<file path="config.mk">
export PLATFORM = asap7
export DESIGN_NAME = error_reconstruct_flat
export DESIGN_NICKNAME = d
export VERILOG_FILES = /design/src/rtl/error_reconstruct_if.sv /design/src/rtl/error_reconstruct.sv /design/src/flat_wrapper.sv
export SDC_FILE = /design/constraint.sdc
export NUM_CORES = 1
export LEC_CHECK = 0
export BUFFER_PORTS_ARGS = -buffer_cell BUFx2_ASAP7_75t_R
export CAP_MARGIN = 0
export CORE_ASPECT_RATIO = 1.4
export CORE_MARGIN = 1
export CORE_UTILIZATION = 49
export CORNER = WC
export DETAILED_ROUTE_END_ITERATION = 6
export PLACE_DENSITY = 0.81
export SLEW_MARGIN = 5
export SYNTH_ARGS = -nofsm -noshare
export SYNTH_HDL_FRONTEND = slang
export SYNTH_SLANG_ARGS = --single-unit
</file>
<file path="constraint.sdc">
# times in ps, capacitances in fF
create_clock -name clk -period 1469 [get_ports clk]
set_clock_uncertainty 15 [all_clocks]
set_input_delay 146.9 -clock clk [delete_from_list [all_inputs] [get_ports clk]]
set_output_delay 146.9 -clock clk [all_outputs]
set_load 2 [all_outputs]
</file>
<file path="src/rtl/error_reconstruct_if.sv">
// Stream bundle for error_reconstruct.
// Purpose: collects the four streams around the reconstruction stage and the
// sticky error flag so that the block and its environment connect through one port.
//   kj_*         : Golomb parameter, block -> Golomb decoder
//   merr_*       : decoded mapped error and its slice/band/image last flags, decoder -> block
//   xtilde_in_*  : signed prediction and its slice last flag, predictor -> block
//   xhat_*       : reconstructed sample and forwarded last flags, block -> predictor
//   err_last_mismatch : sticky slice-boundary disagreement between merr and xtilde
// Modports: slave = the reconstruction block, master = its environment.
interface error_reconstruct_if #(
    parameter int unsigned DATA_WIDTH = 16,
    parameter int unsigned ACC_LOG    = 5
);
    logic                    kj_valid;
    logic                    kj_ready;
    logic [ACC_LOG-1:0]      kj_data;

    logic                    merr_valid;
    logic                    merr_ready;
    logic [DATA_WIDTH+2:0]   merr_data;
    logic                    merr_last_s;
    logic                    merr_last_b;
    logic                    merr_last_i;

    logic                    xtilde_in_valid;
    logic                    xtilde_in_ready;
    logic [DATA_WIDTH+2:0]   xtilde_in_data;
    logic                    xtilde_in_last_s;

    logic                    xhat_valid;
    logic                    xhat_ready;
    logic [DATA_WIDTH-1:0]   xhat_data;
    logic                    xhat_last_s;
    logic                    xhat_last_b;
    logic                    xhat_last_i;

    logic                    err_last_mismatch;

    modport slave (
        output kj_valid, kj_data,
        input  kj_ready,
        input  merr_valid, merr_data, merr_last_s, merr_last_b, merr_last_i,
        output merr_ready,
        input  xtilde_in_valid, xtilde_in_data, xtilde_in_last_s,
        output xtilde_in_ready,
        output xhat_valid, xhat_data, xhat_last_s, xhat_last_b, xhat_last_i,
        input  xhat_ready,
        output err_last_mismatch
    );

    modport master (
        input  kj_valid, kj_data,
        output kj_ready,
        output merr_valid, merr_data, merr_last_s, merr_last_b, merr_last_i,
        input  merr_ready,
        output xtilde_in_valid, xtilde_in_data, xtilde_in_last_s,
        input  xtilde_in_ready,
        input  xhat_valid, xhat_data, xhat_last_s, xhat_last_b, xhat_last_i,
        output xhat_ready,
        input  err_last_mismatch
    );
endinterface

</file>
<file path="src/rtl/error_reconstruct.sv">
// Decoder-side error reconstruction.
// Purpose: per sample, offers the Golomb parameter kj derived from the running
// mapped-error accumulator, then joins the decoded mapped error with the prediction
// and produces the reconstructed sample xhat (clamped to [0, 2^DATA_WIDTH-1]).
// Ports:
//   clk : rising-edge clock
//   rst : asynchronous active-low reset
//   bus : error_reconstruct_if.slave (kj, merr, xtilde_in, xhat streams + mismatch flag)
module error_reconstruct #(
    parameter int unsigned DATA_WIDTH         = 16,
    parameter int unsigned ACCUMULATOR_WINDOW = 32,
    parameter int unsigned ACC_LOG            = 5,
    parameter int unsigned THRESHOLD          = 0
) (
    input  logic               clk,
    input  logic               rst,
    error_reconstruct_if.slave bus
);
    localparam int unsigned MW     = DATA_WIDTH + 3;
    localparam int unsigned WinLog = $clog2(ACCUMULATOR_WINDOW);
    localparam int unsigned AccW   = MW + WinLog + 1;
    localparam int unsigned CntW   = WinLog + 1;
    localparam int unsigned KCapA  = (1 << ACC_LOG) - 1;
    localparam int unsigned KMax   = (KCapA < DATA_WIDTH + 2) ? KCapA : DATA_WIDTH + 2;
    localparam int unsigned ShW    = AccW + KMax;
    // Wide enough for (clamped prediction) + (error * quantizer step) without overflow.
    localparam int unsigned RW     = MW + 36;

    localparam logic signed [RW-1:0] XMaxS =
        {{(RW - DATA_WIDTH){1'b0}}, {DATA_WIDTH{1'b1}}};
    localparam logic signed [RW-1:0] StepS = RW'(2 * THRESHOLD + 1);

    typedef enum logic [1:0] {StCalc, StKj, StJoin, StOut} state_e;

    state_e                  state_q, state_d;
    logic [AccW-1:0]         acc_q, acc_d;
    logic [CntW-1:0]         cnt_q, cnt_d;
    logic [ACC_LOG-1:0]      kj_q, kj_d;
    logic [DATA_WIDTH-1:0]   xhat_q, xhat_d;
    logic                    last_s_q, last_s_d;
    logic                    last_b_q, last_b_d;
    logic                    last_i_q, last_i_d;
    logic                    mismatch_q, mismatch_d;

    logic                    join_ok;
    logic [ACC_LOG-1:0]      kj_calc;
    logic [AccW-1:0]         acc_upd;
    logic [CntW-1:0]         cnt_upd;
    logic [DATA_WIDTH-1:0]   xhat_calc;
    logic signed [RW-1:0]    merr_ext, e_s, xt_ext, p_s, sum_s;

    assign join_ok = (state_q == StJoin) && bus.merr_valid && bus.xtilde_in_valid;

    // Smallest k with (cnt << k) >= acc; scanning downwards leaves the smallest hit.
    always_comb begin
        kj_calc = ACC_LOG'(KMax);
        for (int k = int'(KMax); k >= 0; k--) begin
            if ((ShW'(cnt_q) << k) >= ShW'(acc_q)) begin
                kj_calc = ACC_LOG'(k);
            end
        end
        if (cnt_q == '0) begin
            kj_calc = '0;
        end
    end

    // Unmap the error, clamp the prediction, scale by the quantizer step and clamp again.
    always_comb begin
        merr_ext = {{(RW - MW){1'b0}}, bus.merr_data};
        e_s      = merr_ext[0] ? -((merr_ext + 1) >>> 1) : (merr_ext >>> 1);
        xt_ext   = {{(RW - MW){bus.xtilde_in_data[MW-1]}}, bus.xtilde_in_data};
        if (xt_ext[RW-1]) begin
            p_s = '0;
        end else if (xt_ext > XMaxS) begin
            p_s = XMaxS;
        end else begin
            p_s = xt_ext;
        end
        sum_s = p_s + e_s * StepS;
        if (sum_s[RW-1]) begin
            xhat_calc = '0;
        end else if (sum_s > XMaxS) begin
            xhat_calc = '1;
        end else begin
            xhat_calc = sum_s[DATA_WIDTH-1:0];
        end
    end

    // Accumulator update; a slice end wins over window halving.
    always_comb begin
        acc_upd = acc_q + AccW'(bus.merr_data);
        cnt_upd = cnt_q + CntW'(1);
        if (cnt_upd == CntW'(ACCUMULATOR_WINDOW)) begin
            acc_upd = acc_upd >> 1;
            cnt_upd = cnt_upd >> 1;
        end
        if (bus.merr_last_s) begin
            acc_upd = '0;
            cnt_upd = '0;
        end
    end

    always_comb begin
        state_d    = state_q;
        acc_d      = acc_q;
        cnt_d      = cnt_q;
        kj_d       = kj_q;
        xhat_d     = xhat_q;
        last_s_d   = last_s_q;
        last_b_d   = last_b_q;
        last_i_d   = last_i_q;
        mismatch_d = mismatch_q;
        unique case (state_q)
            StCalc: begin
                kj_d    = kj_calc;
                state_d = StKj;
            end
            StKj: begin
                if (bus.kj_ready) begin
                    state_d = StJoin;
                end
            end
            StJoin: begin
                if (join_ok) begin
                    xhat_d   = xhat_calc;
                    last_s_d = bus.merr_last_s;
                    last_b_d = bus.merr_last_b;
                    last_i_d = bus.merr_last_i;
                    acc_d    = acc_upd;
                    cnt_d    = cnt_upd;
                    if (bus.merr_last_s != bus.xtilde_in_last_s) begin
                        mismatch_d = 1'b1;
                    end
                    state_d = StOut;
                end
            end
            StOut: begin
                if (bus.xhat_ready) begin
                    state_d = StCalc;
                end
            end
            default: state_d = StCalc;
        endcase
    end

    always_ff @(posedge clk or negedge rst) begin
        if (!rst) begin
            state_q    <= StCalc;
            acc_q      <= '0;
            cnt_q      <= '0;
            kj_q       <= '0;
            xhat_q     <= '0;
            last_s_q   <= 1'b0;
            last_b_q   <= 1'b0;
            last_i_q   <= 1'b0;
            mismatch_q <= 1'b0;
        end else begin
            state_q    <= state_d;
            acc_q      <= acc_d;
            cnt_q      <= cnt_d;
            kj_q       <= kj_d;
            xhat_q     <= xhat_d;
            last_s_q   <= last_s_d;
            last_b_q   <= last_b_d;
            last_i_q   <= last_i_d;
            mismatch_q <= mismatch_d;
        end
    end

    assign bus.kj_valid          = (state_q == StKj);
    assign bus.kj_data           = kj_q;
    assign bus.merr_ready        = join_ok;
    assign bus.xtilde_in_ready   = join_ok;
    assign bus.xhat_valid        = (state_q == StOut);
    assign bus.xhat_data         = xhat_q;
    assign bus.xhat_last_s       = last_s_q;
    assign bus.xhat_last_b       = last_b_q;
    assign bus.xhat_last_i       = last_i_q;
    assign bus.err_last_mismatch = mismatch_q;
endmodule

</file>
<file path="src/flat_wrapper.sv">
// flat-port wrapper written by rule: the top's interface ports become plain ports
module error_reconstruct_flat 
#(
    parameter int unsigned DATA_WIDTH         = 16,
    parameter int unsigned ACCUMULATOR_WINDOW = 32,
    parameter int unsigned ACC_LOG            = 5,
    parameter int unsigned THRESHOLD          = 0
)
  (clk, rst, bus_kj_valid, bus_kj_data, bus_kj_ready, bus_merr_valid, bus_merr_data, bus_merr_last_s, bus_merr_last_b, bus_merr_last_i, bus_merr_ready, bus_xtilde_in_valid, bus_xtilde_in_data, bus_xtilde_in_last_s, bus_xtilde_in_ready, bus_xhat_valid, bus_xhat_data, bus_xhat_last_s, bus_xhat_last_b, bus_xhat_last_i, bus_xhat_ready, bus_err_last_mismatch);
  error_reconstruct_if #(.DATA_WIDTH(DATA_WIDTH), .ACC_LOG(ACC_LOG)) bus_i ();
  input  logic clk;
  input  logic rst;
  output wire logic [$bits(bus_i.kj_valid)-1:0] bus_kj_valid;
  output wire logic [$bits(bus_i.kj_data)-1:0] bus_kj_data;
  input wire logic [$bits(bus_i.kj_ready)-1:0] bus_kj_ready;
  input wire logic [$bits(bus_i.merr_valid)-1:0] bus_merr_valid;
  input wire logic [$bits(bus_i.merr_data)-1:0] bus_merr_data;
  input wire logic [$bits(bus_i.merr_last_s)-1:0] bus_merr_last_s;
  input wire logic [$bits(bus_i.merr_last_b)-1:0] bus_merr_last_b;
  input wire logic [$bits(bus_i.merr_last_i)-1:0] bus_merr_last_i;
  output wire logic [$bits(bus_i.merr_ready)-1:0] bus_merr_ready;
  input wire logic [$bits(bus_i.xtilde_in_valid)-1:0] bus_xtilde_in_valid;
  input wire logic [$bits(bus_i.xtilde_in_data)-1:0] bus_xtilde_in_data;
  input wire logic [$bits(bus_i.xtilde_in_last_s)-1:0] bus_xtilde_in_last_s;
  output wire logic [$bits(bus_i.xtilde_in_ready)-1:0] bus_xtilde_in_ready;
  output wire logic [$bits(bus_i.xhat_valid)-1:0] bus_xhat_valid;
  output wire logic [$bits(bus_i.xhat_data)-1:0] bus_xhat_data;
  output wire logic [$bits(bus_i.xhat_last_s)-1:0] bus_xhat_last_s;
  output wire logic [$bits(bus_i.xhat_last_b)-1:0] bus_xhat_last_b;
  output wire logic [$bits(bus_i.xhat_last_i)-1:0] bus_xhat_last_i;
  input wire logic [$bits(bus_i.xhat_ready)-1:0] bus_xhat_ready;
  output wire logic [$bits(bus_i.err_last_mismatch)-1:0] bus_err_last_mismatch;
  assign bus_kj_valid = bus_i.kj_valid;
  assign bus_kj_data = bus_i.kj_data;
  assign bus_i.kj_ready = bus_kj_ready;
  assign bus_i.merr_valid = bus_merr_valid;
  assign bus_i.merr_data = bus_merr_data;
  assign bus_i.merr_last_s = bus_merr_last_s;
  assign bus_i.merr_last_b = bus_merr_last_b;
  assign bus_i.merr_last_i = bus_merr_last_i;
  assign bus_merr_ready = bus_i.merr_ready;
  assign bus_i.xtilde_in_valid = bus_xtilde_in_valid;
  assign bus_i.xtilde_in_data = bus_xtilde_in_data;
  assign bus_i.xtilde_in_last_s = bus_xtilde_in_last_s;
  assign bus_xtilde_in_ready = bus_i.xtilde_in_ready;
  assign bus_xhat_valid = bus_i.xhat_valid;
  assign bus_xhat_data = bus_i.xhat_data;
  assign bus_xhat_last_s = bus_i.xhat_last_s;
  assign bus_xhat_last_b = bus_i.xhat_last_b;
  assign bus_xhat_last_i = bus_i.xhat_last_i;
  assign bus_i.xhat_ready = bus_xhat_ready;
  assign bus_err_last_mismatch = bus_i.err_last_mismatch;
  error_reconstruct #(.DATA_WIDTH(DATA_WIDTH), .ACCUMULATOR_WINDOW(ACCUMULATOR_WINDOW), .ACC_LOG(ACC_LOG), .THRESHOLD(THRESHOLD)) u_core (.clk(clk), .rst(rst), .bus(bus_i));
endmodule
</file>
## After elaboration in Yosys (flattened, before gate mapping)

Index checks and enable logic that the tools add are counted.

- $add $sub $neg: 5
- $lt $le $gt $ge: 20
- Equal/unequal tests: 8
- Mux-type cells: 32
- Reductions and logical operators: 7

Operator list:

| cell | count |
|---|---|
| 5-bit 2-to-1 mux | 18 |
| 55-bit adder | 1 |
| 55-bit by 17-bit > comparator with 1-bit output, second input constant | 1 |
| 55-bit 2-to-1 mux | 1 |
| 54-bit negator with 55-bit output | 1 |
| 25-bit 2-to-1 mux | 2 |
| 18-bit 2-to-1 mux | 2 |
| 16-bit 2-to-1 mux | 2 |
| 25-bit by 19-bit adder with 25-bit output | 1 |
| 10-bit by 25-bit >= comparator with 1-bit output | 1 |
| 11-bit by 25-bit >= comparator with 1-bit output | 1 |
| 12-bit by 25-bit >= comparator with 1-bit output | 1 |
| 13-bit by 25-bit >= comparator with 1-bit output | 1 |
| 14-bit by 25-bit >= comparator with 1-bit output | 1 |
| 15-bit by 25-bit >= comparator with 1-bit output | 1 |
| 16-bit by 25-bit >= comparator with 1-bit output | 1 |
| 17-bit by 25-bit >= comparator with 1-bit output | 1 |
| 18-bit by 25-bit >= comparator with 1-bit output | 1 |
| 19-bit by 25-bit >= comparator with 1-bit output | 1 |
| 20-bit by 25-bit >= comparator with 1-bit output | 1 |
| 21-bit by 25-bit >= comparator with 1-bit output | 1 |
| 22-bit by 25-bit >= comparator with 1-bit output | 1 |
| 23-bit by 25-bit >= comparator with 1-bit output | 1 |
| 6-bit by 25-bit >= comparator with 1-bit output | 1 |
| 20 further kinds | 28 |

- Register bits: 58
- Input port bits: 48
- Output and inout bits: 29
- Logic and storage cells: 81

## Longest topological paths before layout

Gate-level depths: netlist of run 1.

- Word-level depth: 20
- Depth in mapped cells: 16

## Worst setup path after synthesis of run 1

OpenSTA, ideal clock, no wires.

- Path type: input port to flip-flop
- Start point: in bus_merr_data[0]
- End point: reg u_core.acc_q[21]
- Setup time: 34.6 ps
- Arrival: 845.7 ps
- Data required time: 1419.4 ps
- Path slack: 573.7 ps
- Stages: 16
- Path buffers: 3
- Cell sequence: BUFx3 -> BUFx3 -> BUFx2 -> NAND2x1 -> FAx1 -> OR2x2 -> AO221x1 -> AO32x1 -> AO21x1 -> AO21x1 -> NAND3x1 -> AO21x1 -> AO211x2 -> AND3x1 -> OA31x2 -> OA22x2

- Word-level cells in the longest chain between the ends: 3

RTL lines:

| what | line | source |
|---|---|---|
| from (decl) | flat_wrapper.sv:17 | `input wire logic [$bits(bus_i.merr_data)-1:0] bus_merr_data;` |
| 25-bit by 19-bit adder with 25-bit output | error_reconstruct.sv:91 | `acc_upd = acc_q + AccW'(bus.merr_data);` |
| 25-bit 2-to-1 mux | error_reconstruct.sv:93 | `if (cnt_upd == CntW'(ACCUMULATOR_WINDOW)) begin` |
| 25-bit 2-to-1 mux | error_reconstruct.sv:97 | `if (bus.merr_last_s) begin` |
| to (signal assigned) | error_reconstruct.sv:149 | `acc_q <= '0;` |
| to (signal assigned) | error_reconstruct.sv:159 | `acc_q <= acc_d;` |
| to (decl) | error_reconstruct.sv:36 | `logic [AccW-1:0] acc_q, acc_d;` |

Every way passes these cells.
A chain may end at the register's enable or synchronous reset.

## Worst setup path after layout of run 1

- Start point: reg u_core.acc_q[0]
- End point: reg u_core.acc_q[21]

- Word-level cells in the longest chain between the ends: 3

RTL lines:

| what | line |
|---|---|
| 25-bit by 19-bit adder with 25-bit output | error_reconstruct.sv:91 |
| 25-bit 2-to-1 mux | error_reconstruct.sv:93 |
| 25-bit 2-to-1 mux | error_reconstruct.sv:97 |

Every way passes these cells.

==> results of run 1 <==
[Yosys cell counts, types with 7 or more instances]
| cell | instances | area, µm² |
|---|---|---|
| NAND3x1 | 7 | 1.12 |
| AO221x1 | 25 | 3.65 |
| OAI21x1 | 9 | 1.05 |
| OA21x2 | 55 | 5.61 |
| OR3x1 | 27 | 2.36 |
| AND2x2 | 56 | 4.90 |
| BUFx2 | 78 | 5.69 |
| AO22x1 | 22 | 2.89 |
| AND4x1 | 20 | 2.04 |
| OA211x2 | 30 | 3.50 |
| XNOR2x2 | 46 | 7.38 |
| AND3x1 | 39 | 3.41 |
| MAJx2 | 61 | 8.00 |
| OR2x2 | 26 | 2.27 |
| AOI22x1 | 16 | 2.33 |
| OA22x2 | 8 | 1.17 |
| AO32x1 | 11 | 1.28 |
| AO21x1 | 93 | 8.14 |
| NOR2x1 | 18 | 1.57 |
| NAND2x1 | 50 | 4.37 |
| DFFASRHQNx1 | 58 | 22.0 |
| XOR2x2 | 30 | 4.81 |
| INVx1 | 89 | 3.89 |
| AOI21x1 | 18 | 2.10 |
[state kept, by name, indices dropped and copies added (netlist names)]
signal,count
u_core.bus.xhat_last_b,1
u_core.bus.xhat_data,16
u_core.acc_q,25
u_core.bus.err_last_mismatch,1
u_core.bus.kj_data,5
u_core.cnt_q,6
u_core.bus.xhat_last_s,1
u_core.state_q,2
u_core.bus.xhat_last_i,1
[routing by layer]
layer / track usage / share of wire / routed length [µm]
M2: 0.202 / 0.30 / 790
M3: 0.250 / 0.57 / 1480
M7: 0 / 0 / 0
M6: 0 / 0 / 0
M5: 0.0297 / 0.031 / 80
M4: 0.0175 / 0.097 / 253
[power groups by stage]
| stage | registers (mW) | logic [mW] | clock network (mW) |
|---|---|---|---|
| finish | 0.0870 | 0.321 | 0.0296 |
| global route | 0.0884 | 0.334 | 0.0310 |
| CTS | 0.0863 | 0.319 | 0.0297 |
| detailed placement | 0.0873 | 0.319 | 0 |
| global placement | 0.0868 | 0.316 | 0 |
| floorplan | 0.0634 | 0.309 | 0 |
[critical path, delay by kind of cell (launching register included)]
kind | cells | cell delay, ps
DFF | 1 | 143
buffers and inverters | 1 | 52
and+or+nand+nor | 4 | 172
adders and majority gates | 1 | 50
AOI/OAI and AO/OA | 8 | 395
[worst paths after layout]
| kind | slack, ps | end | from |
|---|---|---|---|
| worst min register to register | 68 | u_core.bus.kj_data[4]$_DFFE_PN0P_ | u_core.bus.kj_data[4]$_DFFE_PN0P_ |
| worst max-delay path | 612 | u_core.acc_q[21]$_DFFE_PN0P_ | u_core.acc_q[0]$_DFFE_PN0P_ |
| max in group asynchronous | 1206 | u_core.bus.xhat_data[7]$_DFFE_PN0P_ | rst |
| min in group clk | 68 | u_core.bus.kj_data[4]$_DFFE_PN0P_ | u_core.bus.kj_data[4]$_DFFE_PN0P_ |
| worst min-delay path | 56 | u_core.bus.kj_data[0]$_DFFE_PN0P_ | rst |
| worst max register to register | 612 | u_core.acc_q[21]$_DFFE_PN0P_ | u_core.acc_q[0]$_DFFE_PN0P_ |
[area by class of cell]
| type | count | area, µm² | area share |
|---|---|---|---|
| clock inverter | 5 | 0.437 | 0.00358 |
| tap | 132 | 3.85 | 0.0315 |
| tie | 58 | 2.54 | 0.0207 |
| clock buffer | 11 | 1.30 | 0.0106 |
| multi-input combinational | 716 | 81.9 | 0.669 |
| sequential | 58 | 22.0 | 0.180 |
| inverter | 89 | 3.91 | 0.0319 |
| timing repair buffer | 88 | 6.43 | 0.0526 |
[logic make-up after synthesis]
logic type,count (synthesis),share of synthesized area
compound gates,316,0.325
xor+xnor,78,0.110
flops,58,0.193
simple gates,259,0.210
buf+inv,171,0.0882
fa+ha+maj,63,0.0738
other cells,1,0.000384
[stage by stage]
stage	area [µm²]	setup WS, ps	instances	total power, mW	utilization
floorplan	116	574	1003	0.373	-
global placement	121	568	1141	0.403	0.527
detailed placement	121	555	1141	0.406	0.527
CTS	122	623	1157	0.435	0.534
global route	122	598	1157	0.453	0.534
finish	122	612	1157	0.438	0.534
==> metrics, run 1 <==
vias in the first global route 8333; drt drc 0; Die X 14.9 µm; sequential area share after synthesis 0.193; post-synthesis instance total 946; fraction of layout cells with a size suffix above 1 0.428; switch share 0.429; Worst Setup Path Type reg -> reg; TritonCTS Buffers 9; CTS clock-pin slew for the worst setup and hold paths 36 ps; num rows 66; Die Ht 20.0 µm; crit-path cells INVx1 -> NAND2x1 -> FAx1 -> AND2x2 -> AO221x1 -> AO32x1 -> AO21x1 -> AO21x1 -> NAND3x1 -> AO21x1 -> AO211x2 -> AND3x1 -> OA31x2 -> OA22x2; Leak 1260 nW; status complete, no violations; io pins 77; Slew @ Worst Pin 254 ps; most used cell, CP AO21x1; final WL 2.60 mm; Antenna Nets Post-Route 0; global-route wire length before repair 4.08 mm; Core Area 229 µm²; cts repair resizes 0; final setup TNS 0 ps; layout net count 1070; Initial Utilization 0.498; Detailed Place HPWL 2.01 mm; CP max FO 9; crit path launch type flop; Tmin final 857 ps; most common cell after layout, fill and taps aside AO21x1; post-DR wirelength/cell 2.25 µm; overall routing resource usage 0.104; largest net degree at the start of global routing 35; Clock Latency Late Sink 93 ps; Max clock buf depth 2; Clock power frac 0.068; R2R depth 14; Comb pwr share 0.734; count of input and output buffers 76; final hold vios 0; WP data required 1517 ps; CTS tree done; peak supply drop 1.18 mV; P&R area growth vs syn 7.34%; count of final setup violators 0; most frequent cells in the layout AO21x1, INVx1, BUFx2, MAJx2; max cap viols 0; yosys warns 1; Synth async-reset ratio 1.00; CP max-delay cell DFFASRHQNx1; max frequency 1170 MHz; # hold bufs at CTS 0; CTS sink cnt 58; total number of vias 9116; final slew viol count 0; Clock Tree Root BUFx4; Main synth FF type DFFASRHQNx1; drt initial violations 229; NetSw 188 µW; crit share post-route 0.584; Via density 7.88; WHS 56.2 ps; H-tree depth 3; Layout fillers 1218; sequential power share 0.199; Antenna Cells 0; CP max stage delay 143 ps; #FFs+latches synth 58; power density cells 3580 nW/µm²; crit end category flop; Post-CTS Repair Setup Buffers 0; crit path DAT 906 ps; first-pass detailed-route iteration total 4; worst min path class in -> async; RePlAce Congestion 0.587; unrepaired setup endpoints after global routing false; Die ar. 298 µm²; cell internal pwr 248 µW; normalized max-slew margin 0.206; Overflow after GRT 0; Distinct cells, synth 43; Cell Area, Synth 114 µm²; Syn Area/Cell 0.120 µm²
No activity file was read; power rests on OpenSTA's default activity.
==> run 2: changes to the inputs <==
==> constraint.sdc (replaced) <==
# times in ps, capacitances in fF
create_clock -name clk -period 880 [get_ports clk]
set_clock_uncertainty 15 [all_clocks]
set_input_delay 88 -clock clk [delete_from_list [all_inputs] [get_ports clk]]
set_output_delay 88 -clock clk [all_outputs]
set_load 2 [all_outputs]
==> run 2 against run 1 <==
Effect of this change: critical path depth stayed put; utilization is 0.55 points higher; combinational power grew 74%; worst hold slack worse by 48 ps; clock-buffer cell count down 2; fmax grew 12%; via count rose by 1.4%; register-to-register slack got worse by 490 ps; die area stayed put; global-route usage up 0.13 points; setup slack got worse by 490 ps; non-clock buffer count grew 19; critical path type unchanged.
==> metrics, run 2 (same netlist as run 1, synthesis figures left out) <==
status complete, no violations; CP max FO 5; H-tree depth 3; peak supply drop 1.92 mV; Via density 7.86; Endpoint, Worst Hold u_core.state_q[1]$_DFFE_PN0P_; WP buf/inv 1; TritonCTS Buffers 9; Die X 14.9 µm; overall routing resource usage 0.106; first-pass detailed-route iteration total 4; total number of vias 9241; CTS sink cnt 58; largest net degree at the start of global routing 42; fraction of layout cells with a size suffix above 1 0.439; Placed Area 122 µm²; worst min path class in -> reg; RePlAce Congestion 0.589; hold path depth 3; setup slack, reg-to-reg 117 ps; power density cells 5920 nW/µm²; unrepaired setup endpoints after global routing false; count of final setup violators 0; final instance area 124 µm²; layout net count 1089; CP max-delay cell DFFASRHQNx1; global-route wire length before repair 4.11 mm; post-DR wirelength/cell 2.25 µm; r2r endpoint u_core.acc_q[21]$_DFFE_PN0P_; final setup TNS 0 ps; crit end category flop; P&R area growth vs syn 8.46%; Clock Latency Late Sink 94 ps; CTS tree done; most frequent cells in the layout BUFx2, AO21x1, INVx1, MAJx2; drt drc 0; WP data required 927 ps; Die Ht 20.0 µm; Biggest register u_core.acc_q; Slew @ Worst Pin 197 ps; crit share post-route 0.867; io pins 77; final WL 2.65 mm; Clock Tree Root BUFx4; max FFs per register 25; Detailed Place HPWL 2.07 mm; CP max stage delay 92 ps; Tmin final 763 ps; Antenna Nets Post-Route 0; Max clock buf depth 2; R2R depth 14; max frequency 1310 MHz; Initial Utilization 0.498; final hold vios 0; vias in the first global route 8262; R2R Path Start u_core.acc_q[0]$_DFFE_PN0P_; Antenna Cells 0; Worst Hold Launch bus_kj_ready; Leak 1280 nW; crit path DAT 810 ps; final slew viol count 0; most common cell after layout, fill and taps aside BUFx2; Worst Setup Path Type reg -> reg; crit-path cells INVx1 -> NAND2x1 -> FAx1 -> OR2x2 -> AO221x1 -> AO32x1 -> AO21x1 -> AO21x1 -> NAND3x1 -> AO21x1 -> AO211x2 -> AND3x1 -> OA31x2 -> OA22x2; crit path launch type flop; Core Area 229 µm²; Die ar. 298 µm²; count of input and output buffers 76; num rows 66; most used cell, CP AO21x1; max cap viols 0; Overflow after GRT 0; drt initial violations 201; CTS clock-pin slew for the worst setup and hold paths 39 ps; CP delay by family, top compound AO/OA/AOI/OAI gates; Layout fillers 1225; normalized max-slew margin 0.386
## run 2: routing by layer
metal / wire, µm / vias up / global-route usage / part of all wire
M1: - / 3506 / - / -
M2: 798 / 5116 / 0.202 / 0.30
M3: 1520 / 551 / 0.254 / 0.57
M4: 245 / 66 / 0.0184 / 0.093
M5: 85 / 2 / 0.0296 / 0.032
M6: 0 / 0 / 0 / 0
M7: 0 / - / 0 / 0
## run 2: tightest hold or removal path, stage by stage
cell and delay (ps):
BUFx2 23, NAND2x1 19, OAI21x1 15
## run 2: layout make-up
| class | count | area [µm²] | share of cell area |
|---|---|---|---|
| clock buffers | 9 | 0.919 | 0.00743 |
| clock inverters | 7 | 0.656 | 0.00531 |
| inverters | 89 | 3.91 | 0.0316 |
| multi-input cells | 716 | 81.9 | 0.662 |
| flip-flops and latches | 58 | 22.0 | 0.178 |
| well taps | 132 | 3.85 | 0.0311 |
| tie cells | 58 | 2.54 | 0.0205 |
| repair buffers | 107 | 7.86 | 0.0636 |
## run 2: through the flow
step / setup WS, ps / instances / power [mW] / hold WS, ps / util
6_report: 117 / 1176 / 0.731 / 8.02 / 0.540
5_1_grt: 92.1 / 1176 / 0.757 / 5.43 / 0.540
4_1_cts: 120 / 1176 / 0.727 / 6.06 / 0.540
3_5_place_dp: 74.3 / 1159 / 0.682 / 69.5 / 0.532
3_3_place_gp: 87.8 / 1159 / 0.677 / 68.6 / 0.532
2_1_floorplan: 43.6 / 1003 / 0.622 / 44.8 / -
## run 2: how the worst max path moves through the flow
stage                           startpoint                              endpoint  slack (ps)  cells after the start
3_5_place_dp              bus_merr_data[0]  u_core.bus.xhat_data[15]$_DFFE_PN0P_          74                     13
4_1_cts        u_core.acc_q[0]$_DFFE_PN0P_          u_core.acc_q[21]$_DFFE_PN0P_         120                     14
2_1_floorplan             bus_merr_data[0]          u_core.acc_q[21]$_DFFE_PN0P_          44                     16
3_3_place_gp              bus_merr_data[0]  u_core.bus.xhat_data[15]$_DFFE_PN0P_          88                     13
6_report       u_core.acc_q[0]$_DFFE_PN0P_          u_core.acc_q[21]$_DFFE_PN0P_         117                     14
5_1_grt        u_core.acc_q[0]$_DFFE_PN0P_          u_core.acc_q[21]$_DFFE_PN0P_          92                     14
## run 2: where the power goes
part,leakage [nW],internal [mW],switching [mW]
Clock,25.8,0.0180,0.0272
Combinational,1130,0.302,0.256
Sequential,127,0.0929,0.0345
Total,1280,0.413,0.318
## run 2: what timing repair did
item | CTS | global route
resized for setup | 0 | 0
setup buffers | 0 | 0
endpoints found under the hold margin | 1 | 0
hold buffers | 1 | 0
==> run 3: changes to the inputs <==
--- a/config.mk
+++ b/config.mk
@@ -12,7 +12,7 @@
 export CORE_UTILIZATION = 49
 export CORNER = WC
 export DETAILED_ROUTE_END_ITERATION = 6
-export PLACE_DENSITY = 0.81
+export PLACE_DENSITY = 0.79
 export SLEW_MARGIN = 5
 export SYNTH_ARGS = -nofsm -noshare
 export SYNTH_HDL_FRONTEND = slang
==> constraint.sdc (replaced) <==
# times in ps, capacitances in fF
create_clock -name clk -period 631 [get_ports clk]
set_clock_uncertainty 15 [all_clocks]
set_input_delay 63.1 -clock clk [delete_from_list [all_inputs] [get_ports clk]]
set_output_delay 63.1 -clock clk [all_outputs]
set_load 2 [all_outputs]
==> run 3 against run 2 <==
Effect of this change: the run now ends with negative setup slack unresolved; clock-buffer cell count increased by 1; global-route usage increased by 0.36 points; clock power increased by 43%; worst hold slack improved by 2.0 ps; final area increased by 9.4%; flip-flop and latch count unchanged; setup slack got worse by 170 ps; register-to-register slack got worse by 170 ps; die area unchanged; sequential share of layout area decreased by 1.5 points; critical endpoint unchanged; largest power group unchanged.
==> metrics, run 3 (same netlist as run 1, synthesis figures left out) <==
overall routing resource usage 0.109; P&R area growth vs syn 18.7%; Layout fillers 1205; Via density 7.45; CTS tree done; Die Ht 20.0 µm; WP data required 683 ps; vias in the first global route 9254; normalized max-slew margin 0.271; largest net degree at the start of global routing 46; hold path depth 3; R2R Path Start u_core.acc_q[0]$_DFFE_PN0P_; TritonCTS Buffers 9; total number of vias 9821; Die X 14.9 µm; Endpoint, Worst Hold u_core.state_q[0]$_DFFE_PN0P_; count of final setup violators 18; final WL 2.69 mm; Leak 1490 nW; peak supply drop 2.67 mV; footprint of the multi-input gates 82.2 µm²; RePlAce Congestion 0.564; H-tree depth 3; crit end category flop; unrepaired setup endpoints after global routing true; final hold vios 0; DP Worst Slack -63.9 ps; Initial Utilization 0.498; power density cells 8060 nW/µm²; crit path DAT 738 ps; final worst slack -54.7 ps; Overflow after GRT 0; Worst Setup Path Type reg -> reg; most common cell after layout, fill and taps aside BUFx2; CP max FO 4; Antenna Cells 0; worst min path class in -> reg; status finished, violations left; Worst Hold Launch bus_xtilde_in_valid; Tmin final 686 ps; drt initial violations 193; max cap viols 0; max FFs per register 25; sequential cell area 22.0 µm²; Clock Tree Root BUFx4; setup slack, reg-to-reg -55 ps; num rows 66; Antenna Nets Post-Route 0; first-pass detailed-route iteration total 4; Slew @ Worst Pin 233 ps; Detailed Place HPWL 2.19 mm; fraction of layout cells with a size suffix above 1 0.511; failing checks negative setup slack; R2R depth 14; crit share post-route 1.09; CTS sink cnt 58; io pins 77; max frequency 1460 MHz; post-DR wirelength/cell 2.04 µm; global-route wire length before repair 4.29 mm; Max clock buf depth 2; layout net count 1231; drt drc 0; r2r endpoint u_core.acc_q[21]$_DFFE_PN0P_; crit path launch type flop; Biggest register u_core.acc_q; Die ar. 298 µm²; CTS clock-pin slew for the worst setup and hold paths 36 ps; final slew viol count 0; most frequent cells in the layout BUFx2, AO21x1, INVx1, MAJx2; total power 1.09 mW; Clock Latency Late Sink 95 ps; count of input and output buffers 76; Core Area 229 µm²
-- run 3: changes by cell type in the layout (fill, tap and decap cells not counted), sizes merged --
cell,change
BUF,+143
INV,-1
-- run 3: stage by stage --
stage | instance area (µm²) | setup TNS (ps) | hold WS, ps | cells | utilization
global route | 135 | -1092 | 4.73 | 1318 | 0.591
floorplan | 117 | -1449 | 19.9 | 1003 | -
detailed placement | 133 | -1741 | 69.2 | 1292 | 0.579
global placement | 133 | -1358 | 68.9 | 1292 | 0.579
finish | 135 | -690 | 10.0 | 1318 | 0.591
CTS | 135 | -708 | 1.16 | 1314 | 0.589
-- run 3: routing by layer --
layer,vias to the layer above,GRT usage,routed length (µm)
M1,3790,-,-
M2,5417,0.213,838
M5,0,0.0324,81
M6,0,0,0
M4,60,0.0208,251
M3,554,0.257,1520
M7,-,0,0
-- run 3: cell type report --
type / instances / share of cell area
tie: 58 / 0.0188
sequential: 58 / 0.163
tap: 132 / 0.0285
inverter: 89 / 0.0291
timing repair buffer: 249 / 0.141
clock buffer: 10 / 0.00809
clock inverter: 6 / 0.00367
multi-input combinational: 716 / 0.608
-- run 3: worst max-delay path by stage --
stage / from / endpoint / slack, ps
final: u_core.acc_q[0]$_DFFE_PN0P_ / u_core.acc_q[21]$_DFFE_PN0P_ / -55
after CTS: u_core.acc_q[0]$_DFFE_PN0P_ / u_core.acc_q[21]$_DFFE_PN0P_ / -54
after global placement: bus_merr_data[0] / u_core.bus.xhat_data[8]$_DFFE_PN0P_ / -51
after global routing: u_core.acc_q[0]$_DFFE_PN0P_ / u_core.acc_q[22]$_DFFE_PN0P_ / -75
after floorplan: bus_merr_data[0] / u_core.acc_q[21]$_DFFE_PN0P_ / -100
after detailed placement: bus_merr_data[0] / u_core.bus.xhat_data[6]$_DFFE_PN0P_ / -64
-- run 3: worst max-delay path: stages, from the launching register on --
cell         delay (ps)
DFFASRHQNx1         101
INVx3                21
NAND2x2              19
FAx1                 36
OR2x2                46
AO221x1              46
AO32x1               50
AO21x1               40
AO21x1               43
NAND3x1              34
AO21x2               44
AO211x2              49
AND3x1               43
OA31x2               41
OA22x2               32
-- run 3: report_power, final --
group | internal [mW] | switching (mW) | leakage, nW
Clock | 0.0279 | 0.0366 | 25.9
Sequential | 0.130 | 0.0245 | 127
Combinational | 0.479 | 0.391 | 1340
-- run 3: repair_timing --
action,in CTS,in global routing
endpoints found under the hold margin,46,3
setup endpoints to repair,19,19
setup buffers,2,1
hold buffers,4,3
gates resized for setup,3,6
pin swaps,16,7
